Note: the PDK is modified. The flow below ran on ASAP7 with modified .lib files, in which the cells' delays, pin capacitances and power were randomly rescaled. The results are therefore not those of the original ASAP7. The other PDK files (.lef, .gds, wire RC) are unchanged.

File: src/rtl/width_alloc_if.sv
// width_alloc_if: request/response handshake and occupied-width RAM port bundle for width_alloc_ctrl
interface width_alloc_if;
  logic        req_valid;
  logic        req_ready;
  logic [4:0]  req_width;
  logic [3:0]  req_id1, req_id2, req_id3;
  logic        strike;
  logic        resp_valid;
  logic        resp_ready;
  logic [3:0]  resp_id;
  logic [1:0]  resp_code;
  logic [3:0]  ram_id1, ram_id2, ram_id3;
  logic [7:0]  ram_width1, ram_width2, ram_width3;
  logic        ram_we;
  logic [3:0]  ram_write_id;
  logic [4:0]  ram_write_width;
  logic        ram_strike;
  logic [15:0] alloc_count, fail_count;
  modport slave (
    input  req_valid, req_width, req_id1, req_id2, req_id3, strike, resp_ready,
           ram_width1, ram_width2, ram_width3,
    output req_ready, resp_valid, resp_id, resp_code, ram_id1, ram_id2, ram_id3,
           ram_we, ram_write_id, ram_write_width, ram_strike, alloc_count, fail_count
  );
  modport master (
    output req_valid, req_width, req_id1, req_id2, req_id3, strike, resp_ready,
           ram_width1, ram_width2, ram_width3,
    input  req_ready, resp_valid, resp_id, resp_code, ram_id1, ram_id2, ram_id3,
           ram_we, ram_write_id, ram_write_width, ram_strike, alloc_count, fail_count
  );
endinterface

File: src/rtl/width_alloc_ctrl.sv
// width_alloc_ctrl: reads three candidate occupancies, commits the first fit with one write pulse, reports via handshake
module width_alloc_ctrl #(
  parameter logic [8:0] CAPACITY   = 9'd128,
  parameter logic [3:0] BLOCKED_ID = 4'd13,
  parameter logic [4:0] MIN_W      = 5'd4,
  parameter logic [4:0] MAX_W      = 5'd16
) (
  input logic enclk,
  input logic rst,
  width_alloc_if.slave io
);
  typedef enum logic [2:0] {IDLE, RD, WAIT, EVAL, WR, WRX, RESP} state_e;
  state_e      state_q, state_d;
  logic [4:0]  width_q, width_d;
  logic [3:0]  id1_q, id1_d, id2_q, id2_d, id3_q, id3_d, sel_q, sel_d;
  logic [1:0]  code_q, code_d;
  logic [15:0] alloc_q, alloc_d, fail_q, fail_d;
  logic        fit1, fit2, fit3, any_fit, ram_busy, wr_phase;
  // 9-bit sum so a nearly full ID (e.g. 250) cannot wrap into a false fit
  function automatic logic fits(input logic [3:0] id, input logic [7:0] occ, input logic [4:0] w);
    return id != BLOCKED_ID && id <= 4'd13 && ({1'b0, occ} + {4'b0, w}) <= CAPACITY;
  endfunction
  assign fit1    = fits(id1_q, io.ram_width1, width_q);
  assign fit2    = fits(id2_q, io.ram_width2, width_q);
  assign fit3    = fits(id3_q, io.ram_width3, width_q);
  assign any_fit = fit1 | fit2 | fit3;
  always_ff @(posedge enclk or posedge rst) begin
    if (rst) begin
      state_q <= IDLE;
      width_q <= '0;
      id1_q   <= '0;
      id2_q   <= '0;
      id3_q   <= '0;
      sel_q   <= '0;
      code_q  <= '0;
      alloc_q <= '0;
      fail_q  <= '0;
    end else begin
      state_q <= state_d;
      width_q <= width_d;
      id1_q   <= id1_d;
      id2_q   <= id2_d;
      id3_q   <= id3_d;
      sel_q   <= sel_d;
      code_q  <= code_d;
      alloc_q <= alloc_d;
      fail_q  <= fail_d;
    end
  end
  always_comb begin
    state_d = state_q;
    width_d = width_q;
    id1_d   = id1_q;
    id2_d   = id2_q;
    id3_d   = id3_q;
    sel_d   = sel_q;
    code_d  = code_q;
    alloc_d = alloc_q;
    fail_d  = fail_q;
    case (state_q)
      IDLE: if (io.req_valid) begin
        width_d = io.req_width;
        id1_d   = io.req_id1;
        id2_d   = io.req_id2;
        id3_d   = io.req_id3;
        sel_d   = '0;
        code_d  = 2'd2;
        state_d = (io.req_width < MIN_W || io.req_width > MAX_W) ? RESP : RD;
      end
      RD:   state_d = WAIT;
      WAIT: state_d = EVAL;
      EVAL: begin
        sel_d   = io.strike ? '0 : fit1 ? id1_q : fit2 ? id2_q : fit3 ? id3_q : '0;
        code_d  = io.strike ? 2'd3 : any_fit ? 2'd0 : 2'd1;
        state_d = (!io.strike && any_fit) ? WR : RESP;
      end
      WR:   state_d = WRX;
      WRX:  state_d = RESP;
      RESP: if (io.resp_ready) begin
        state_d = IDLE;
        alloc_d = (code_q == 2'd0 && alloc_q != 16'hFFFF) ? alloc_q + 16'd1 : alloc_q;
        fail_d  = (code_q != 2'd0 && fail_q != 16'hFFFF) ? fail_q + 16'd1 : fail_q;
      end
      default: state_d = IDLE;
    endcase
  end
  assign ram_busy           = state_q inside {RD, WAIT, EVAL, WR, WRX};
  assign wr_phase           = state_q inside {WR, WRX};
  assign io.req_ready       = state_q == IDLE;
  assign io.resp_valid      = state_q == RESP;
  assign io.resp_id         = sel_q;
  assign io.resp_code       = code_q;
  assign io.ram_id1         = ram_busy ? id1_q : '0;
  assign io.ram_id2         = ram_busy ? id2_q : '0;
  assign io.ram_id3         = ram_busy ? id3_q : '0;
  assign io.ram_we          = state_q == WR;
  assign io.ram_write_id    = wr_phase ? sel_q : '0;
  assign io.ram_write_width = wr_phase ? width_q : '0;
  assign io.ram_strike      = 1'b0;
  assign io.alloc_count     = alloc_q;
  assign io.fail_count      = fail_q;
endmodule
File: src/flat_wrapper.sv
// flat-port wrapper written by rule: the top's interface ports become plain ports
module width_alloc_ctrl_flat 
#(
  parameter logic [8:0] CAPACITY   = 9'd128,
  parameter logic [3:0] BLOCKED_ID = 4'd13,
  parameter logic [4:0] MIN_W      = 5'd4,
  parameter logic [4:0] MAX_W      = 5'd16
)
  (enclk, rst, io_req_valid, io_req_width, io_req_id1, io_req_id2, io_req_id3, io_strike, io_resp_ready, io_ram_width1, io_ram_width2, io_ram_width3, io_req_ready, io_resp_valid, io_resp_id, io_resp_code, io_ram_id1, io_ram_id2, io_ram_id3, io_ram_we, io_ram_write_id, io_ram_write_width, io_ram_strike, io_alloc_count, io_fail_count);
  width_alloc_if io_i ();
  input logic enclk;
  input logic rst;
  input wire logic [$bits(io_i.req_valid)-1:0] io_req_valid;
  input wire logic [$bits(io_i.req_width)-1:0] io_req_width;
  input wire logic [$bits(io_i.req_id1)-1:0] io_req_id1;
  input wire logic [$bits(io_i.req_id2)-1:0] io_req_id2;
  input wire logic [$bits(io_i.req_id3)-1:0] io_req_id3;
  input wire logic [$bits(io_i.strike)-1:0] io_strike;
  input wire logic [$bits(io_i.resp_ready)-1:0] io_resp_ready;
  input wire logic [$bits(io_i.ram_width1)-1:0] io_ram_width1;
  input wire logic [$bits(io_i.ram_width2)-1:0] io_ram_width2;
  input wire logic [$bits(io_i.ram_width3)-1:0] io_ram_width3;
  output wire logic [$bits(io_i.req_ready)-1:0] io_req_ready;
  output wire logic [$bits(io_i.resp_valid)-1:0] io_resp_valid;
  output wire logic [$bits(io_i.resp_id)-1:0] io_resp_id;
  output wire logic [$bits(io_i.resp_code)-1:0] io_resp_code;
  output wire logic [$bits(io_i.ram_id1)-1:0] io_ram_id1;
  output wire logic [$bits(io_i.ram_id2)-1:0] io_ram_id2;
  output wire logic [$bits(io_i.ram_id3)-1:0] io_ram_id3;
  output wire logic [$bits(io_i.ram_we)-1:0] io_ram_we;
  output wire logic [$bits(io_i.ram_write_id)-1:0] io_ram_write_id;
  output wire logic [$bits(io_i.ram_write_width)-1:0] io_ram_write_width;
  output wire logic [$bits(io_i.ram_strike)-1:0] io_ram_strike;
  output wire logic [$bits(io_i.alloc_count)-1:0] io_alloc_count;
  output wire logic [$bits(io_i.fail_count)-1:0] io_fail_count;
  assign io_i.req_valid = io_req_valid;
  assign io_i.req_width = io_req_width;
  assign io_i.req_id1 = io_req_id1;
  assign io_i.req_id2 = io_req_id2;
  assign io_i.req_id3 = io_req_id3;
  assign io_i.strike = io_strike;
  assign io_i.resp_ready = io_resp_ready;
  assign io_i.ram_width1 = io_ram_width1;
  assign io_i.ram_width2 = io_ram_width2;
  assign io_i.ram_width3 = io_ram_width3;
  assign io_req_ready = io_i.req_ready;
  assign io_resp_valid = io_i.resp_valid;
  assign io_resp_id = io_i.resp_id;
  assign io_resp_code = io_i.resp_code;
  assign io_ram_id1 = io_i.ram_id1;
  assign io_ram_id2 = io_i.ram_id2;
  assign io_ram_id3 = io_i.ram_id3;
  assign io_ram_we = io_i.ram_we;
  assign io_ram_write_id = io_i.ram_write_id;
  assign io_ram_write_width = io_i.ram_write_width;
  assign io_ram_strike = io_i.ram_strike;
  assign io_alloc_count = io_i.alloc_count;
  assign io_fail_count = io_i.fail_count;
  width_alloc_ctrl #(.CAPACITY(CAPACITY), .BLOCKED_ID(BLOCKED_ID), .MIN_W(MIN_W), .MAX_W(MAX_W)) u_core (.enclk(enclk), .rst(rst), .io(io_i));
endmodule
File: config.mk
export PLATFORM = asap7
export DESIGN_NAME = width_alloc_ctrl_flat
export DESIGN_NICKNAME = d
export VERILOG_FILES = /design/src/rtl/width_alloc_if.sv /design/src/rtl/width_alloc_ctrl.sv /design/src/flat_wrapper.sv
export SDC_FILE = /design/constraint.sdc
export NUM_CORES = 1
export LEC_CHECK = 0
export BC_NLDM_LIB_FILES = /design/modified/asap7sc7p5t_AO_RVT_FF_nldm_211120.lib /design/modified/asap7sc7p5t_INVBUF_RVT_FF_nldm_220122.lib /design/modified/asap7sc7p5t_OA_RVT_FF_nldm_211120.lib /design/modified/asap7sc7p5t_SIMPLE_RVT_FF_nldm_211120.lib /design/modified/asap7sc7p5t_SEQ_RVT_FF_nldm_220123.lib
export BUFFER_PORTS_ARGS = -buffer_cell BUFx3_ASAP7_75t_R
export CAP_MARGIN = 20
export CORE_MARGIN = 1
export CORE_UTILIZATION = 30
export CORNER = BC
export CTS_CLUSTER_DIAMETER = 40
export CTS_CLUSTER_SIZE = 12
export DETAILED_ROUTE_END_ITERATION = 8
export SETUP_SLACK_MARGIN = 10.0
export SLEW_MARGIN = 5
export SYNTH_ARGS = -nofsm -noshare
export SYNTH_HDL_FRONTEND = slang
export SYNTH_SLANG_ARGS = --single-unit
export TNS_END_PERCENT = 1
File: constraint.sdc
# times in ps, capacitances in fF
create_clock -name enclk -period 280 [get_ports enclk]
set_input_delay 28 -clock enclk [delete_from_list [all_inputs] [get_ports enclk]]
set_output_delay 28 -clock enclk [all_outputs]
set_load 1 [all_outputs]
File: asap7_excerpts/config.mk
# Some lines of asap7/config.mk
# A value set with ?= is a default, which the design's own settings replace.
export DONT_USE_CELLS          = *x1p*_ASAP7* *xp*_ASAP7*
export DONT_USE_CELLS          += SDF* ICG*
export IO_PLACER_H             ?= M4
export IO_PLACER_V             ?= M5
export MIN_ROUTING_LAYER       ?= M2
export MIN_CLK_ROUTING_LAYER   ?= M4
export MAX_ROUTING_LAYER       ?= M7
File: asap7_excerpts/tech.lef
# Some lines of asap7/lef/asap7_tech_1x_201209.lef
LAYER M2
  TYPE ROUTING ;
  DIRECTION HORIZONTAL ;
  WIDTH 0.018 ;
  PITCH 0.045 0.036 ;
END M2
LAYER M3
  TYPE ROUTING ;
  DIRECTION VERTICAL ;
  PITCH 0.036 ;
  WIDTH 0.018 ;
END M3
LAYER M4
  TYPE ROUTING ;
  DIRECTION HORIZONTAL ;
  PITCH 0.048 ;
  WIDTH 0.024 ;
END M4
LAYER M5
  TYPE ROUTING ;
  DIRECTION VERTICAL ;
  PITCH 0.048 ;
  WIDTH 0.024 ;
END M5
LAYER M6
  TYPE ROUTING ;
  DIRECTION HORIZONTAL ;
  PITCH 0.064 ;
  WIDTH 0.032 ;
END M6
LAYER M7
  TYPE ROUTING ;
  DIRECTION VERTICAL ;
  PITCH 0.064 ;
  WIDTH 0.032 ;
  TYPE ROUTING ;
  DIRECTION VERTICAL ;
END M7
# Some lines of asap7/lef/asap7sc7p5t_28_R_1x_220121a.lef
SITE asap7sc7p5t
  CLASS CORE ;
  SIZE 0.054 BY 0.270 ;
END asap7sc7p5t
File: asap7_excerpts/setRC.tcl
# Some lines of asap7/setRC.tcl
# Resistance in kohm and capacitance in fF, per um of wire. Final timing uses extracted values instead.
set_layer_rc -layer M2 -resistance 4.62311E-02 -capacitance 1.84542E-01
set_layer_rc -layer M3 -resistance 3.63251E-02 -capacitance 1.53955E-01
set_layer_rc -layer M4 -resistance 2.03083E-02 -capacitance 1.89434E-01
set_layer_rc -layer M5 -resistance 1.93005E-02 -capacitance 1.71593E-01
set_layer_rc -layer M6 -resistance 1.18619E-02 -capacitance 1.76146E-01
set_layer_rc -layer M7 -resistance 1.25311E-02 -capacitance 1.47030E-01
set_wire_rc -signal -resistance 3.23151E-02 -capacitance 1.73323E-01
set_wire_rc -clock -resistance 5.13971E-02 -capacitance 1.44549E-01
File: asap7_excerpts/modified/cells.lib
/* Modified .lib (not the original ASAP7 values) */
/* An excerpt, not the whole library; the values are the modified ones that the flow read. Cells:
   for some kinds of gate, the type with the most instances after synthesis (run 1). Some cells of
   the worst setup path after synthesis (run 1) are included. Delay tables are given for some arcs
   of that path, cut to the rows and columns near its slews and loads. Where several tables fit an
   arc's edges, the slowest sets its delay; tables that set no delay on this path are left out.
   Further tables are examples, with their first few index points only. Units and nominal
   conditions, the same in each file, are given once. Everything else is left out. */
/* /design/modified/asap7sc7p5t_AO_RVT_FF_nldm_211120.lib (modified) */
library (asap7sc7p5t_AO_RVT_FF_nldm_211120) {
  delay_model : table_lookup;
  capacitive_load_unit (1,ff);
  leakage_power_unit : "1pW";
  time_unit : "1ps";
  voltage_unit : "1V";
  nom_voltage : 0.77;
  lu_table_template (delay_template_7x7_x1) {
    variable_1 : input_net_transition;
    variable_2 : total_output_net_capacitance;
  }
  cell (AO21x1_ASAP7_75t_R) {
    area : 0.08748;
    leakage_power () {
      value : 111.541;
    }
    pin (Y) {
      direction : output;
      function : "(A1 * A2) + (B)";
      max_capacitance : 46.08;
    }
    pin (A1) {
      direction : input;
      capacitance : 0.75021;
      rise_capacitance : 0.75021;
      fall_capacitance : 0.740032;
    }
    pin (A2) {
      direction : input;
      capacitance : 0.767349;
      rise_capacitance : 0.767349;
      fall_capacitance : 0.767141;
    }
    pin (B) {
      direction : input;
      capacitance : 0.7677;
      rise_capacitance : 0.75845;
      fall_capacitance : 0.7677;
    }
  }
  cell (AO221x1_ASAP7_75t_R) {
    area : 0.1458;
    pin (Y) {
      direction : output;
      function : "(A1 * A2) + (B1 * B2) + (C)";
      max_capacitance : 46.08;
      timing () {
        related_pin : "B2";
        timing_sense : positive_unate;
        timing_type : combinational;
        when : "(A1 * !A2 * B1 * !C)";
        cell_fall (delay_template_7x7_x1) {
          index_1 ("5, 10, 20");
          index_2 ("1.44, 2.88");
          values ( \
            "14.8494, 17.7001", \
            "15.6622, 18.5171", \
            "17.6256, 20.4704" \
          );
        }
      }
    }
    pin (A1) {
      direction : input;
      capacitance : 0.634522;
      rise_capacitance : 0.625425;
      fall_capacitance : 0.634522;
    }
    pin (A2) {
      direction : input;
      capacitance : 0.593157;
      rise_capacitance : 0.589715;
      fall_capacitance : 0.593157;
    }
    pin (B1) {
      direction : input;
      capacitance : 0.690226;
      rise_capacitance : 0.690209;
      fall_capacitance : 0.690226;
    }
    pin (B2) {
      direction : input;
      capacitance : 0.650479;
      rise_capacitance : 0.650479;
      fall_capacitance : 0.644338;
    }
    pin (C) {
      direction : input;
      capacitance : 0.646639;
      rise_capacitance : 0.637292;
      fall_capacitance : 0.646639;
    }
  }
}
/* /design/modified/asap7sc7p5t_INVBUF_RVT_FF_nldm_220122.lib (modified) */
library (asap7sc7p5t_INVBUF_RVT_FF_nldm_211120) {
  lu_table_template (delay_template_7x7_x1) {
    variable_1 : input_net_transition;
    variable_2 : total_output_net_capacitance;
  }
  cell (BUFx2_ASAP7_75t_R) {
    area : 0.0729;
    leakage_power () {
      value : 180.915;
    }
    pin (Y) {
      direction : output;
      function : "A";
      max_capacitance : 92.16;
      timing () {
        related_pin : "A";
        timing_sense : positive_unate;
        timing_type : combinational;
        cell_rise (delay_template_7x7_x1) {
          index_1 ("5, 10, 20");
          index_2 ("1.44, 2.88");
          values ( \
            "6.92982, 8.17873", \
            "7.7625, 9.00823", \
            "9.23816, 10.4761" \
          );
        }
      }
    }
    pin (A) {
      direction : input;
      capacitance : 0.577042;
      rise_capacitance : 0.577042;
      fall_capacitance : 0.576706;
    }
  }
  cell (INVx1_ASAP7_75t_R) {
    area : 0.04374;
    leakage_power () {
      value : 45.0104;
    }
    pin (Y) {
      direction : output;
      function : "!A";
      max_capacitance : 46.08;
      timing () {
        related_pin : "A";
        timing_sense : negative_unate;
        timing_type : combinational;
        cell_rise (delay_template_7x7_x1) {
          index_1 ("10, 20, 40, 80");
          index_2 ("5.76, 11.52");
          values ( \
            "11.507, 20.1036", \
            "13.4964, 22.0657", \
            "17.4469, 26.152", \
            "23.4859, 34.0253" \
          );
        }
      }
    }
    pin (A) {
      direction : input;
      capacitance : 0.724739;
      rise_capacitance : 0.724699;
      fall_capacitance : 0.724739;
    }
  }
}
/* /design/modified/asap7sc7p5t_OA_RVT_FF_nldm_211120.lib (modified) */
library (asap7sc7p5t_OA_RVT_FF_nldm_211120) {
  lu_table_template (delay_template_7x7_x1) {
    variable_1 : input_net_transition;
    variable_2 : total_output_net_capacitance;
  }
  power_lut_template (power_template_7x7_x1) {
    variable_1 : input_transition_time;
    variable_2 : total_output_net_capacitance;
  }
  cell (OA211x2_ASAP7_75t_R) {
    area : 0.11664;
    pin (Y) {
      direction : output;
      function : "(A1 * B * C) + (A2 * B * C)";
      max_capacitance : 92.16;
      timing () {
        related_pin : "C";
        timing_sense : positive_unate;
        timing_type : combinational;
        when : "(A1 * A2 * B)";
        cell_fall (delay_template_7x7_x1) {
          index_1 ("10, 20, 40");
          index_2 ("1.44, 2.88, 5.76");
          values ( \
            "17.2024, 18.953, 21.7293", \
            "19.1708, 20.9243, 23.6916", \
            "23.4276, 25.1824, 27.9417" \
          );
        }
      }
    }
    pin (A1) {
      direction : input;
      capacitance : 0.627753;
      rise_capacitance : 0.622501;
      fall_capacitance : 0.627753;
    }
    pin (A2) {
      direction : input;
      capacitance : 0.661686;
      rise_capacitance : 0.661278;
      fall_capacitance : 0.661686;
    }
    pin (B) {
      direction : input;
      capacitance : 0.50694;
      rise_capacitance : 0.50694;
      fall_capacitance : 0.499138;
    }
    pin (C) {
      direction : input;
      capacitance : 0.518823;
      rise_capacitance : 0.518823;
      fall_capacitance : 0.509405;
    }
  }
  cell (OA21x2_ASAP7_75t_R) {
    area : 0.10206;
    leakage_power () {
      value : 169.302;
    }
    pin (Y) {
      direction : output;
      function : "(A1 * B) + (A2 * B)";
      max_capacitance : 92.16;
      internal_power () {
        related_pin : "B";
        when : "(!A1 * A2)";
        rise_power (power_template_7x7_x1) {
          index_1 ("5, 10, 20");
          index_2 ("1.44, 2.88");
          values ( \
            "0.15477, 0.161932", \
            "0.150564, 0.157251", \
            "0.147174, 0.151959" \
          );
        }
      }
    }
    pin (A1) {
      direction : input;
      capacitance : 0.717294;
      rise_capacitance : 0.707739;
      fall_capacitance : 0.717294;
    }
    pin (A2) {
      direction : input;
      capacitance : 0.752248;
      rise_capacitance : 0.752248;
      fall_capacitance : 0.752168;
    }
    pin (B) {
      direction : input;
      capacitance : 0.738132;
      rise_capacitance : 0.738132;
      fall_capacitance : 0.729932;
    }
  }
}
/* /design/modified/asap7sc7p5t_SIMPLE_RVT_FF_nldm_211120.lib (modified) */
library (asap7sc7p5t_SIMPLE_RVT_FF_nldm_250407) {
  lu_table_template (delay_template_7x7) {
    variable_1 : input_net_transition;
    variable_2 : total_output_net_capacitance;
  }
  power_lut_template (power_template_7x7) {
    variable_1 : input_transition_time;
    variable_2 : total_output_net_capacitance;
  }
  cell (AND3x1_ASAP7_75t_R) {
    area : 0.08748;
    cell_leakage_power : 107.685;
    leakage_power () {
      value : 107.685;
    }
    pin (Y) {
      direction : output;
      function : "(A * B * C)";
      max_capacitance : 46.08;
      timing () {
        related_pin : "A";
        timing_sense : positive_unate;
        timing_type : combinational;
        cell_rise (delay_template_7x7) {
          index_1 ("5, 10");
          index_2 ("0.72, 1.44");
          values ( \
            "8.65858, 10.0658", \
            "9.34886, 10.7483" \
          );
        }
      }
    }
    pin (A) {
      direction : input;
      capacitance : 0.594523;
      rise_capacitance : 0.593704;
      fall_capacitance : 0.594523;
    }
    pin (B) {
      direction : input;
      capacitance : 0.557327;
      rise_capacitance : 0.557327;
      fall_capacitance : 0.547161;
    }
    pin (C) {
      direction : input;
      capacitance : 0.587329;
      rise_capacitance : 0.587329;
      fall_capacitance : 0.576465;
    }
  }
  cell (FAx1_ASAP7_75t_R) {
    area : 0.20412;
    pin (CON) {
      direction : output;
      function : "(!A * !B) + (!A * !CI) + (!B * !CI)";
      max_capacitance : 46.08;
      timing () {
        related_pin : "CI";
        timing_sense : negative_unate;
        timing_type : combinational;
        when : "(!A * B)";
        cell_rise (delay_template_7x7) {
          index_1 ("5, 10");
          index_2 ("0.72, 1.44, 2.88");
          values ( \
            "7.68064, 9.89349, 14.2091", \
            "8.49311, 10.7203, 15.0669" \
          );
        }
      }
    }
    pin (SN) {
      direction : output;
      function : "(A * B * !CI) + (A * !B * CI) + (!A * B * CI) + (!A * !B * !CI)";
      max_capacitance : 46.08;
    }
    pin (A) {
      direction : input;
      capacitance : 1.90025;
      rise_capacitance : 1.90025;
      fall_capacitance : 1.8985;
    }
    pin (B) {
      direction : input;
      capacitance : 2.08504;
      rise_capacitance : 2.082;
      fall_capacitance : 2.08504;
    }
    pin (CI) {
      direction : input;
      capacitance : 1.5357;
      rise_capacitance : 1.53361;
      fall_capacitance : 1.5357;
    }
  }
  cell (MAJx2_ASAP7_75t_R) {
    area : 0.13122;
    cell_leakage_power : 315.072;
    leakage_power () {
      value : 315.072;
    }
    pin (Y) {
      direction : output;
      function : "(A * B) + (A * C) + (B * C)";
      max_capacitance : 92.16;
    }
    pin (A) {
      direction : input;
      capacitance : 0.613883;
      rise_capacitance : 0.613883;
      fall_capacitance : 0.613598;
    }
    pin (B) {
      direction : input;
      capacitance : 1.16315;
      rise_capacitance : 1.15287;
      fall_capacitance : 1.16315;
    }
    pin (C) {
      direction : input;
      capacitance : 1.00167;
      rise_capacitance : 0.999294;
      fall_capacitance : 1.00167;
    }
  }
  cell (NAND2x1_ASAP7_75t_R) {
    area : 0.08748;
    cell_leakage_power : 102.962;
    leakage_power () {
      value : 102.962;
    }
    pin (Y) {
      direction : output;
      function : "(!A) + (!B)";
      max_capacitance : 46.08;
      timing () {
        related_pin : "A";
        timing_sense : negative_unate;
        timing_type : combinational;
        cell_rise (delay_template_7x7) {
          index_1 ("5, 10, 20");
          index_2 ("0.72, 1.44, 2.88");
          values ( \
            "7.67739, 9.65963, 13.5128", \
            "9.30004, 11.2941, 15.1735", \
            "12.1714, 14.544, 18.5764" \
          );
        }
      }
    }
    pin (A) {
      direction : input;
      capacitance : 1.04661;
      rise_capacitance : 1.04661;
      fall_capacitance : 1.01395;
    }
    pin (B) {
      direction : input;
      capacitance : 1.04813;
      rise_capacitance : 1.04657;
      fall_capacitance : 1.04813;
    }
  }
  cell (NOR2x1_ASAP7_75t_R) {
    area : 0.08748;
    cell_leakage_power : 82.5712;
    leakage_power () {
      value : 82.5712;
    }
    pin (Y) {
      direction : output;
      function : "(!A * !B)";
      max_capacitance : 46.08;
    }
    pin (A) {
      direction : input;
      capacitance : 1.25286;
      rise_capacitance : 1.21066;
      fall_capacitance : 1.25286;
    }
    pin (B) {
      direction : input;
      capacitance : 1.26982;
      rise_capacitance : 1.26982;
      fall_capacitance : 1.26756;
    }
  }
  cell (NOR2x2_ASAP7_75t_R) {
    area : 0.1458;
    pin (Y) {
      direction : output;
      function : "(!A * !B)";
      max_capacitance : 92.16;
      timing () {
        related_pin : "B";
        timing_sense : negative_unate;
        timing_type : combinational;
        cell_fall (delay_template_7x7) {
          index_1 ("20, 40");
          index_2 ("5.76, 11.52");
          values ( \
            "10.8653, 15.6485", \
            "13.8917, 19.8193" \
          );
        }
      }
    }
    pin (A) {
      direction : input;
      capacitance : 2.42456;
      rise_capacitance : 2.3446;
      fall_capacitance : 2.42456;
    }
    pin (B) {
      direction : input;
      capacitance : 2.56057;
      rise_capacitance : 2.56057;
      fall_capacitance : 2.55571;
    }
  }
  cell (OR2x2_ASAP7_75t_R) {
    area : 0.08748;
    cell_leakage_power : 245.638;
    leakage_power () {
      value : 245.638;
    }
    pin (Y) {
      direction : output;
      function : "(A) + (B)";
      max_capacitance : 92.16;
    }
    pin (A) {
      direction : input;
      capacitance : 0.57986;
      rise_capacitance : 0.567126;
      fall_capacitance : 0.57986;
    }
    pin (B) {
      direction : input;
      capacitance : 0.577762;
      rise_capacitance : 0.577762;
      fall_capacitance : 0.577186;
    }
  }
  cell (OR4x1_ASAP7_75t_R) {
    area : 0.10206;
    pin (Y) {
      direction : output;
      function : "(A) + (B) + (C) + (D)";
      max_capacitance : 46.08;
      timing () {
        related_pin : "C";
        timing_sense : positive_unate;
        timing_type : combinational;
        cell_fall (delay_template_7x7) {
          index_1 ("5, 10");
          index_2 ("0.72, 1.44, 2.88");
          values ( \
            "13.5059, 15.0624, 17.6028", \
            "13.9884, 15.5377, 18.0809" \
          );
        }
      }
    }
    pin (A) {
      direction : input;
      capacitance : 0.663499;
      rise_capacitance : 0.663499;
      fall_capacitance : 0.661934;
    }
    pin (B) {
      direction : input;
      capacitance : 0.619781;
      rise_capacitance : 0.608165;
      fall_capacitance : 0.619781;
    }
    pin (C) {
      direction : input;
      capacitance : 0.618457;
      rise_capacitance : 0.605663;
      fall_capacitance : 0.618457;
    }
    pin (D) {
      direction : input;
      capacitance : 0.636747;
      rise_capacitance : 0.622837;
      fall_capacitance : 0.636747;
    }
  }
  cell (TIEHIx1_ASAP7_75t_R) {
    area : 0.04374;
    cell_leakage_power : 1.41835;
    leakage_power () {
      value : 1.41835;
    }
    pin (H) {
      direction : output;
      function : "1";
    }
  }
  cell (XNOR2x2_ASAP7_75t_R) {
    area : 0.16038;
    cell_leakage_power : 246.984;
    leakage_power () {
      value : 246.984;
    }
    pin (Y) {
      direction : output;
      function : "(A * B) + (!A * !B)";
      max_capacitance : 92.16;
      timing () {
        related_pin : "B";
        timing_sense : negative_unate;
        timing_type : combinational;
        when : "!A";
        cell_fall (delay_template_7x7) {
          index_1 ("20, 40");
          index_2 ("1.44, 2.88, 5.76");
          values ( \
            "22.6897, 24.8143, 28.3075", \
            "24.8569, 26.9619, 30.4251" \
          );
        }
      }
      internal_power () {
        related_pin : "B";
        rise_power (power_template_7x7) {
          index_1 ("5, 10");
          index_2 ("1.44, 2.88, 5.76");
          values ( \
            "1.44782, 1.47067, 1.49006", \
            "1.43399, 1.45547, 1.47605" \
          );
        }
      }
    }
    pin (A) {
      direction : input;
      capacitance : 1.28787;
      rise_capacitance : 1.28024;
      fall_capacitance : 1.28787;
    }
    pin (B) {
      direction : input;
      capacitance : 1.20706;
      rise_capacitance : 1.20706;
      fall_capacitance : 1.09268;
    }
  }
}
/* /design/modified/asap7sc7p5t_SEQ_RVT_FF_nldm_220123.lib (modified) */
library (asap7sc7p5t_SEQ_RVT_FF_nldm_220123) {
  lu_table_template (delay_template_7x7) {
    variable_1 : input_net_transition;
    variable_2 : total_output_net_capacitance;
  }
  power_lut_template (passive_power_template_7x1) {
    variable_1 : input_transition_time;
  }
  cell (DFFASRHQNx1_ASAP7_75t_R) {
    area : 0.37908;
    leakage_power () {
      value : 398.502;
    }
    pin (QN) {
      direction : output;
      function : "IQN";
      max_capacitance : 46.08;
      timing () {
        related_pin : "CLK";
        timing_sense : non_unate;
        timing_type : rising_edge;
        cell_fall (delay_template_7x7) {
          index_1 ("5, 10, 20");
          index_2 ("1.44, 2.88");
          values ( \
            "35.9922, 41.6134", \
            "37.3603, 42.9821", \
            "39.8488, 45.4782" \
          );
        }
      }
    }
    pin (CLK) {
      direction : input;
      capacitance : 0.432711;
      rise_capacitance : 0.432711;
      fall_capacitance : 0.432544;
      internal_power () {
        when : "(!D * !RESETN * !SETN * !QN)";
        rise_power (passive_power_template_7x1) {
          index_1 ("5, 10");
          values ( \
            "0.32112, 0.316474" \
          );
        }
      }
    }
    pin (D) {
      direction : input;
      capacitance : 0.536149;
      rise_capacitance : 0.536149;
      fall_capacitance : 0.533639;
    }
    pin (RESETN) {
      direction : input;
      capacitance : 0.690502;
      rise_capacitance : 0.690502;
      fall_capacitance : 0.688261;
    }
    pin (SETN) {
      direction : input;
      capacitance : 1.00144;
      rise_capacitance : 0.999415;
      fall_capacitance : 1.00144;
    }
    ff (IQN,IQNN) {
      clear : "!SETN";
      clocked_on : "CLK";
      next_state : "!D";
      preset : "!RESETN";
    }
  }
}
The following results are with the modified .lib, not the original.
# [The excerpt's cells in the synthesized netlist (run 1)]
[synth_cell_usage] cell_type="INVx1" n=65 total_area_um2=2.843
[synth_cell_usage] cell_type="DFFASRHQNx1" n=58 total_area_um2=21.987
[synth_cell_usage] cell_type="XNOR2x2" n=30 total_area_um2=4.811
[synth_cell_usage] cell_type="OA21x2" n=30 total_area_um2=3.062
[synth_cell_usage] cell_type="NAND2x1" n=20 total_area_um2=1.750
[synth_cell_usage] cell_type="AO21x1" n=19 total_area_um2=1.662
[synth_cell_usage] cell_type="NOR2x1" n=19 total_area_um2=1.662
[synth_cell_usage] cell_type="AND3x1" n=16 total_area_um2=1.400
[synth_cell_usage] cell_type="OR2x2" n=16 total_area_um2=1.400
[synth_cell_usage] cell_type="OR4x1" n=11 total_area_um2=1.123
[synth_cell_usage] cell_type="BUFx2" n=11 total_area_um2=0.802
[synth_cell_usage] cell_type="OA211x2" n=8 total_area_um2=0.933
[synth_cell_usage] cell_type="MAJx2" n=4 total_area_um2=0.525
[synth_cell_usage] cell_type="FAx1" n=3 total_area_um2=0.612
[synth_cell_usage] cell_type="AO221x1" n=3 total_area_um2=0.437
[synth_cell_usage] cell_type="NOR2x2" n=1 total_area_um2=0.146
[synth_cell_usage] cell_type="TIEHIx1" n=1 total_area_um2=0.044
[synth_cell_usage] cell_type="other types (23)" n=92 total_area_um2=11.168
[synth_cell_usage] cell_type="all cells" n=407 total_area_um2=56.366

# [Worst setup path after synthesis (run 1), arc by arc]
# No wires, ideal clock.
[synth_path_start] kind="register to register" launch_clock_arrival_ps=0.0
[synth_arcs] cell_type="DFFASRHQNx1" arc="CLK -> QN" edge_in_out="rise -> fall" input_slew_ps=0.0 fanout=3 load_cap_fF=2.16 cell_delay_ps=37.4
[synth_arcs] cell_type="INVx1" arc="A -> Y" edge_in_out="fall -> rise" input_slew_ps=20.4 fanout=9 load_cap_fF=7.28 cell_delay_ps=15.8
[synth_arcs] cell_type="AOI22x1" arc="B2 -> Y" edge_in_out="rise -> fall" input_slew_ps=26.1 fanout=3 load_cap_fF=2.13 cell_delay_ps=10.6
[synth_arcs] cell_type="AO21x1" arc="B -> Y" edge_in_out="fall -> fall" input_slew_ps=14.1 fanout=2 load_cap_fF=2.18 cell_delay_ps=14.1
[synth_arcs] cell_type="FAx1" arc="CI -> CON" edge_in_out="fall -> rise" input_slew_ps=9.4 fanout=2 load_cap_fF=2.21 cell_delay_ps=12.9
[synth_arcs] cell_type="XNOR2x2" arc="B -> Y" edge_in_out="rise -> fall" input_slew_ps=26.8 fanout=2 load_cap_fF=1.63 cell_delay_ps=23.7
[synth_arcs] cell_type="OR2x2" arc="B -> Y" edge_in_out="fall -> fall" input_slew_ps=7.5 fanout=1 load_cap_fF=0.64 cell_delay_ps=8.4
[synth_arcs] cell_type="AO221x1" arc="B2 -> Y" edge_in_out="fall -> fall" input_slew_ps=3.3 fanout=2 load_cap_fF=1.71 cell_delay_ps=15.1
[synth_arcs] cell_type="OR4x1" arc="C -> Y" edge_in_out="fall -> fall" input_slew_ps=9.1 fanout=1 load_cap_fF=1.11 cell_delay_ps=14.7
[synth_arcs] cell_type="AOI211x1" arc="A1 -> Y" edge_in_out="fall -> rise" input_slew_ps=6.5 fanout=3 load_cap_fF=4.07 cell_delay_ps=15.2
[synth_arcs] cell_type="NOR2x2" arc="B -> Y" edge_in_out="rise -> fall" input_slew_ps=28.1 fanout=8 load_cap_fF=7.71 cell_delay_ps=13.9
[synth_arcs] cell_type="OA211x2" arc="C -> Y" edge_in_out="fall -> fall" input_slew_ps=17.5 fanout=2 load_cap_fF=1.90 cell_delay_ps=19.2
[synth_arcs] cell_type="OR3x2" arc="C -> Y" edge_in_out="fall -> fall" input_slew_ps=7.5 fanout=4 load_cap_fF=5.68 cell_delay_ps=17.5
[synth_arcs] cell_type="OAI22x1" arc="B2 -> Y" edge_in_out="fall -> rise" input_slew_ps=11.3 fanout=1 load_cap_fF=0.54 cell_delay_ps=6.3
[synth_capture] t_arrival_ps=225.0 t_required_ps=266.6 slack_ps=41.6

The following results are with the modified .lib, not the original.
==> results of run 1 <==
[power breakdown]
part | internal, uW | total [uW] | switching [uW] | leakage [uW]
clock | 95.4 | 204 | 108 | 0.00215
sequential | 380 | 492 | 111 | 0.0141
combinational | 531 | 1060 | 532 | 0.0594
[flip-flops by register name, summed over array words and instances (netlist names)]
name                   cells
u_core.width_q             5
u_core.state_q             3
u_core.id3_q               4
u_core.io.resp_id          4
u_core.io.alloc_count     16
u_core.io.resp_code        2
u_core.io.fail_count      16
u_core.id1_q               4
u_core.id2_q               4
[kinds of logic (layout without fill, tap and decap cells)]
family	Yosys count	after routing
xor gates and xnor gates	32	32
AOI/OAI and AO/OA	109	109
and+or+nand+nor	121	121
adders and majority gates	7	7
other	2	59
buffers and inverters	78	195
DFF	58	58
[cells in the mapped netlist, types with 2 or more instances]
library cell and n:
OAI21x1 13, OR3x1 15, AO32x1 3, OA31x2 2, OR4x1 11, INVx1 65, AOI211x1 7, AO22x1 3
AOI22x1 3, FAx1 3, OA22x2 3, DFFASRHQNx1 58, OR2x2 16, OA211x2 8, OA21x2 30, XNOR2x2 30
OR5x1 4, OAI22x1 6, BUFx2 11, AND3x1 16, NAND2x1 20, AND2x2 15, AO21x1 19, AO221x1 3
AOI21x1 7, NOR2x1 19, MAJx2 4
[worst max-delay path: cells and delay by family (launching register included)]
kind / cells / cell delay, ps
compound gates: 6 / 85
xor+xnor: 1 / 24
fa+ha+maj: 1 / 14
buf+inv: 1 / 18
flops: 1 / 41
simple gates: 4 / 56
[cell usage in the layout, fill, tap and decap left out, types with 3 or more instances in the layout]
cell / count
OAI22x1: 6
NOR2x1: 19
BUFx4: 9
TIEHIx1: 58
AOI22x1: 3
AND3x1: 16
XNOR2x2: 30
OR2x2: 16
AO221x1: 3
OR4x1: 11
AO22x1: 3
NAND2x1: 20
OA22x2: 3
AO21x1: 19
BUFx2: 3
OR3x1: 15
OA211x2: 8
FAx1: 3
MAJx2: 4
BUFx3: 112
AND2x2: 15
DFFASRHQNx1: 58
OA21x2: 30
AOI21x1: 7
INVx1: 65
AO32x1: 3
AOI211x1: 7
OAI21x1: 13
OR5x1: 4
[per-layer routing]
metal	part of all wire	vias up	GRT usage
M5	0.041	0	0.02033
M4	0.088	58	0.02758
M7	0	-	0
M1	-	1647	-
M2	0.38	2313	0.1338
M3	0.49	210	0.1336
M6	0	0	0
[path summary, 6_finish.rpt]
path	startpoint	to	slack, ps
setup / recovery	u_core.width_q[0]	u_core.io.resp_id[2]	25
hold / removal	rst	u_core.io.fail_count[13]	7
setup reg to reg	u_core.width_q[0]	u_core.io.resp_id[2]	25
hold reg to reg	u_core.io.resp_id[1]	u_core.io.resp_id[1]	33
max in group asynchronous	rst	u_core.id2_q[2]	233
min in group enclk	io_req_id1[3]	u_core.id1_q[3]	8
[cell type report]
class,count,area share
inverter,65,0.03925
tap,100,0.04026
clock inverter,4,0.003623
clock buffer,12,0.01711
sequential,58,0.3035
tie,59,0.03563
timing repair buffer,114,0.1407
multi-input combinational,269,0.4199
[through the flow]
| stage | total power [uW] | hold slack, ps | instances |
|---|---|---|---|
| final | 1759 | 6.602 | 681 |
| after global placement | 1553 | 32.55 | 663 |
| after detailed placement | 1562 | 32.76 | 663 |
| after floorplan | 1318 | 25.86 | 464 |
| after CTS | 1771 | 7.022 | 679 |
| after global routing | 1833 | 4.839 | 681 |
==> results_dict.tcl, run 1 <==
set metrics [dict create \
    synth-compound-area-share 0.2310 \
    max_cap_viol_count 0 \
    wl_m3_um 632 \
    ys.flop_type "DFFASRHQNx1" \
    placedInstanceArea_um2 70.54 \
    setup.worst_path.end_class "flip-flop" \
    outcome "complete, no violations" \
    cts_buffers 9 \
    antennaDiodeCount 0 \
    m4_length_um 113 \
    async_flop_share 1.000 \
    grt_overflow 0 \
    totalWireLength_mm 1.287 \
    syn_area_per_cell_um2 0.1385 \
    cts.sinks 58 \
    ys_seq_area_frac 0.3901 \
    synthXorXnorAreaFrac 0.09131 \
    finalInstanceArea_um2 72.43 \
    slowest_delay_ps 41 \
    path_cells "INVx1 > AOI22x1 > AO21x1 > FAx1 > XNOR2x2 > OR2x2 > AO221x1 > OR4x1 > AOI211x1 > NOR2x2 > OA211x2 > OR3x2 > OAI22x1" \
    synth.distinct_cells 40 \
    setup_ws_ps 24.79 \
    rsz0062_at_grt "false" \
    nets 625 \
    fmax_ghz 3.918 \
    vias_per_cell 6.209 \
    num-fill-cells 928 \
    grt_max_degree 41 \
    boundaryPins 109 \
    critical_path_arrival_ps 266 \
    cts_max_path_buffers 2 \
    clk_pin_slew_ps 8 \
    fin_util 0.3927 \
    start_util 0.3056 \
    hold_buffers 0 \
    cp_max_fo 9 \
    wl_m2_um 488 \
    dpl.hpwl_mm 1.040 \
    r2r_cells 13 \
    cts_tree "done" \
    grt_pass1_vias 4154 \
    slew_violations 0 \
    synth_area_leader_cell "DFFASRHQNx1" \
    finClkSkew_ps 1.718 \
    fin_crit_sh 0.9115 \
    min_period_ps 255.2 \
    die_h_um 15.71 \
    dr_total_vias 4228 \
    fin_setup_tns_ps 0 \
    post-place-ws_ps 29.31 \
    peakVddDrop_uv 4294 \
    die_area_um2 246.7 \
    grt_pass1_wl_mm 2.033 \
    io_buffer_count 107 \
    max_slew.worst_pin.slew_ps 59.90 \
    gr-usage-all-layers 0.06479 \
    num_rows 50 \
    place.gp.congestion 0.5700 \
    drt_iter0_markers 80 \
    cellPowerDensity_mw_per_mm2 24280 \
    cts_resized 0 \
    yosys_warnings 1 \
    cts-root-buf "BUFx4" \
    drive_gt1_frac 0.4165 \
    yosys.area_share.simple 0.1971 \
    hold_violations 0 \
    core-area_um2 184.4 \
    yosys-top-cells-area "DFFASRHQNx1 (39%), XNOR2x2 (8.5%), OA21x2 (5.4%)" \
    area_growth_pct 28.51 \
    yosys.area.top_type_share 0.3901 \
    die_width_um 15.71 \
    p_leak_uw 0.07559 \
    postRouteAntennaNets 0 \
    yosys.area_share.adder 0.02018 \
    multi_input_area_um2 30.41 \
    htreeDepth 3 \
    ys_ff_latch 58 \
    insertion_delay_ps 24 \
    critPathLaunchType "flip-flop" \
    crit_path_top_delay_cell "DFFASRHQNx1" \
    slew_headroom 0.8128 \
    finalSetupViolations 0 \
    register_area_um2 21.99 \
    syn_area_um2 56.37 \
    hold_path.class "in -> async" \
    wl_per_cell_um 1.890 \
    postCtsSetupBuffers 0 \
    synth_comb_area_leader "compound AO/OA/AOI/OAI gates" \
    synthCells 407 \
    required_ps 290 \
    drt_first_pass_iters 3 \
    path_class "reg -> reg" \
    remaining_drc_errors 0 \
]
Note: power is estimated with default switching activity, not from simulation.
==> run 2, diff against run 1 <==
--- a/config.mk
+++ b/config.mk
@@ -8,15 +8,17 @@
 export BC_NLDM_LIB_FILES = /design/modified/asap7sc7p5t_AO_RVT_FF_nldm_211120.lib /design/modified/asap7sc7p5t_INVBUF_RVT_FF_nldm_220122.lib /design/modified/asap7sc7p5t_OA_RVT_FF_nldm_211120.lib /design/modified/asap7sc7p5t_SIMPLE_RVT_FF_nldm_211120.lib /design/modified/asap7sc7p5t_SEQ_RVT_FF_nldm_220123.lib
 export BUFFER_PORTS_ARGS = -buffer_cell BUFx3_ASAP7_75t_R
 export CAP_MARGIN = 20
+export CELL_PAD_IN_SITES_DETAIL_PLACEMENT = 1
+export CELL_PAD_IN_SITES_GLOBAL_PLACEMENT = 1
 export CORE_MARGIN = 1
 export CORE_UTILIZATION = 30
 export CORNER = BC
 export CTS_CLUSTER_DIAMETER = 40
 export CTS_CLUSTER_SIZE = 12
 export DETAILED_ROUTE_END_ITERATION = 8
+export PLACE_DENSITY_LB_ADDON = 0.1
 export SETUP_SLACK_MARGIN = 10.0
 export SLEW_MARGIN = 5
 export SYNTH_ARGS = -nofsm -noshare
 export SYNTH_HDL_FRONTEND = slang
 export SYNTH_SLANG_ARGS = --single-unit
-export TNS_END_PERCENT = 1
The following results are with the modified .lib, not the original.
==> run 2 against run 1 <==
  * Global-route usage rose by 0.44 points
  * First-iteration DRC count rose by 25%
  * Combinational power barely moved
  * Maximum frequency rose by 0.52%
==> results_dict.tcl, run 2 (same netlist as run 1, synthesis figures left out) <==
set metrics [dict create \
    r2r_cells 13 \
    crit_buf_inv 1 \
    max_cap_viol_count 0 \
    cp_max_fo 9 \
    cp_top_family "compound AO/OA/AOI/OAI gates" \
    p_leak_uw 0.07550 \
    htreeDepth 3 \
    hold_violations 0 \
    fin_setup_tns_ps 0 \
    postCtsSetupBuffers 0 \
    p_sw_uw 752.5 \
    outcome "complete, no violations" \
    slowest_delay_ps 40 \
    setup.worst_path.end_class "flip-flop" \
    cts_buffers 9 \
    hold_path.class "in -> async" \
    die_h_um 15.71 \
    drt_iter0_markers 100 \
    p_int_uw 1005 \
    antennaDiodeCount 0 \
    cts_resized 0 \
    io_buffer_count 107 \
    core-area_um2 184.4 \
    peakVddDrop_uv 3930 \
    register_area_um2 21.99 \
    crit_path_top_delay_cell "DFFASRHQNx1" \
    finalSetupViolations 0 \
    report.power.total_uw 1757 \
    clk_pin_slew_ps 8 \
    die_width_um 15.71 \
    required_ps 291 \
    path_class "reg -> reg" \
    postRouteAntennaNets 0 \
    hold_slack_ps 7.078 \
    p_clk_frac 0.114 \
    cts-root-buf "BUFx4" \
    vias_per_cell 6.335 \
    finalInstanceArea_um2 72.33 \
    wl_per_cell_um 2.013 \
    slew_violations 0 \
    layout_commonest_cell "BUFx3" \
    nets 625 \
    dpl.hpwl_mm 1.083 \
    finClkSkew_ps 1.570 \
    placedInstanceArea_um2 70.54 \
    rsz0062_at_grt "false" \
    max_slew.worst_pin.slew_ps 60.19 \
    min_period_ps 253.9 \
    area_growth_pct 28.32 \
    drt_first_pass_iters 3 \
    grt_max_degree 39 \
    gr-usage-all-layers 0.06918 \
    fmax_ghz 3.939 \
    place.gp.congestion 0.5418 \
    grt_pass1_vias 4407 \
    cts.sinks 58 \
    slew_headroom 0.8119 \
    insertion_delay_ps 24 \
    multi_input_area_um2 30.41 \
    num-fill-cells 1150 \
    die_area_um2 246.7 \
    boundaryPins 109 \
    p_sw_frac 0.4282 \
    cellPowerDensity_mw_per_mm2 24300 \
    final_cell_mix "BUFx3 (112), INVx1 (65), DFFASRHQNx1 (58), TIEHIx1 (58)" \
    num_rows 50 \
    cts_tree "done" \
    worst-path-stages 13 \
    totalWireLength_mm 1.369 \
    critPathLaunchType "flip-flop" \
    drive_gt1_frac 0.4155 \
    fin_crit_sh 0.9068 \
    remaining_drc_errors 0 \
    critical_path_arrival_ps 265 \
    seqPwrFrac 0.280 \
    dr_total_vias 4308 \
    start_util 0.3056 \
    grt_overflow 0 \
    cts_max_path_buffers 2 \
    path_cells "INVx1 > AOI22x1 > AO21x1 > FAx1 > XNOR2x2 > OR2x2 > AO221x1 > OR4x1 > AOI211x1 > NOR2x2 > OA211x2 > OR3x2 > OAI22x1" \
    comb_power_share 0.606 \
    grt_pass1_wl_mm 2.163 \
]
==> run 2: cell count changes in the layout (fill, tap and decap cells not counted) <==
cell | before | now
INVx3 | 2 | 0
BUFx2 | 3 | 4
BUFx8 | 1 | 0
BUFx6f | 0 | 1
==> run 2: cell type report <==
class / count / share of cell area
tie cells: 59 / 0.03568
well taps: 100 / 0.04031
repair buffers: 114 / 0.1409
inverters: 65 / 0.03931
flip-flops and latches: 58 / 0.3040
multi-input cells: 269 / 0.4205
clock buffers: 13 / 0.01774
clock inverters: 2 / 0.001613
==> run 2: repair_timing <==
| item | in CTS | in global routing |
|---|---|---|
| endpoints found under the hold margin | 0 | 4 |
| setup endpoints to repair | 0 | 0 |
| hold buffers | 0 | 1 |
==> run 2: path summary, 6_finish.rpt <==
path,slack [ps],end,startpoint
max reg2reg,26,u_core.io.resp_id[3],u_core.width_q[0]
min in group enclk,8,u_core.id2_q[2],io_req_id2[2]
min,7,u_core.io.alloc_count[4],rst
min reg2reg,32,u_core.io.resp_id[3],u_core.io.resp_id[3]
max,26,u_core.io.resp_id[3],u_core.width_q[0]
max in group asynchronous,233,u_core.width_q[0],rst
==> run 2: stage by stage <==
| stage | cells | setup WS (ps) | util |
|---|---|---|---|
| 2_1_floorplan | 464 | 41.62 | - |
| 3_3_place_gp | 663 | 31.44 | 0.3825 |
| 3_5_place_dp | 663 | 27.99 | 0.3825 |
| 4_1_cts | 678 | 26.88 | 0.3900 |
| 5_1_grt | 680 | 19.08 | 0.3922 |
| 6_report | 680 | 26.10 | 0.3922 |
==> run 2: worst register-to-register path: cells and delay by family (launching register included) <==
family	cells	stage delay [ps]
compound gates	6	88
xor+xnor	1	24
flops	1	40
simple gates	4	57
fa+ha+maj	1	14
buf+inv	1	18
==> run 2: routing by layer <==
metal	global-route usage	share of wire	wire, um
M5	0.02917	0.050	68
M6	0	0	0
M4	0.02501	0.069	94
M2	0.1441	0.39	534
M7	0	0	0
M3	0.1395	0.49	672
==> run 2: power by group through the flow <==
stage	clock network (uW)	registers [uW]	logic (uW)
after global placement	0	498	1070
after detailed placement	0	498	1070
after floorplan	0	483	835
after CTS	206	495	1080
after global routing	217	501	1120
final	200	493	1060
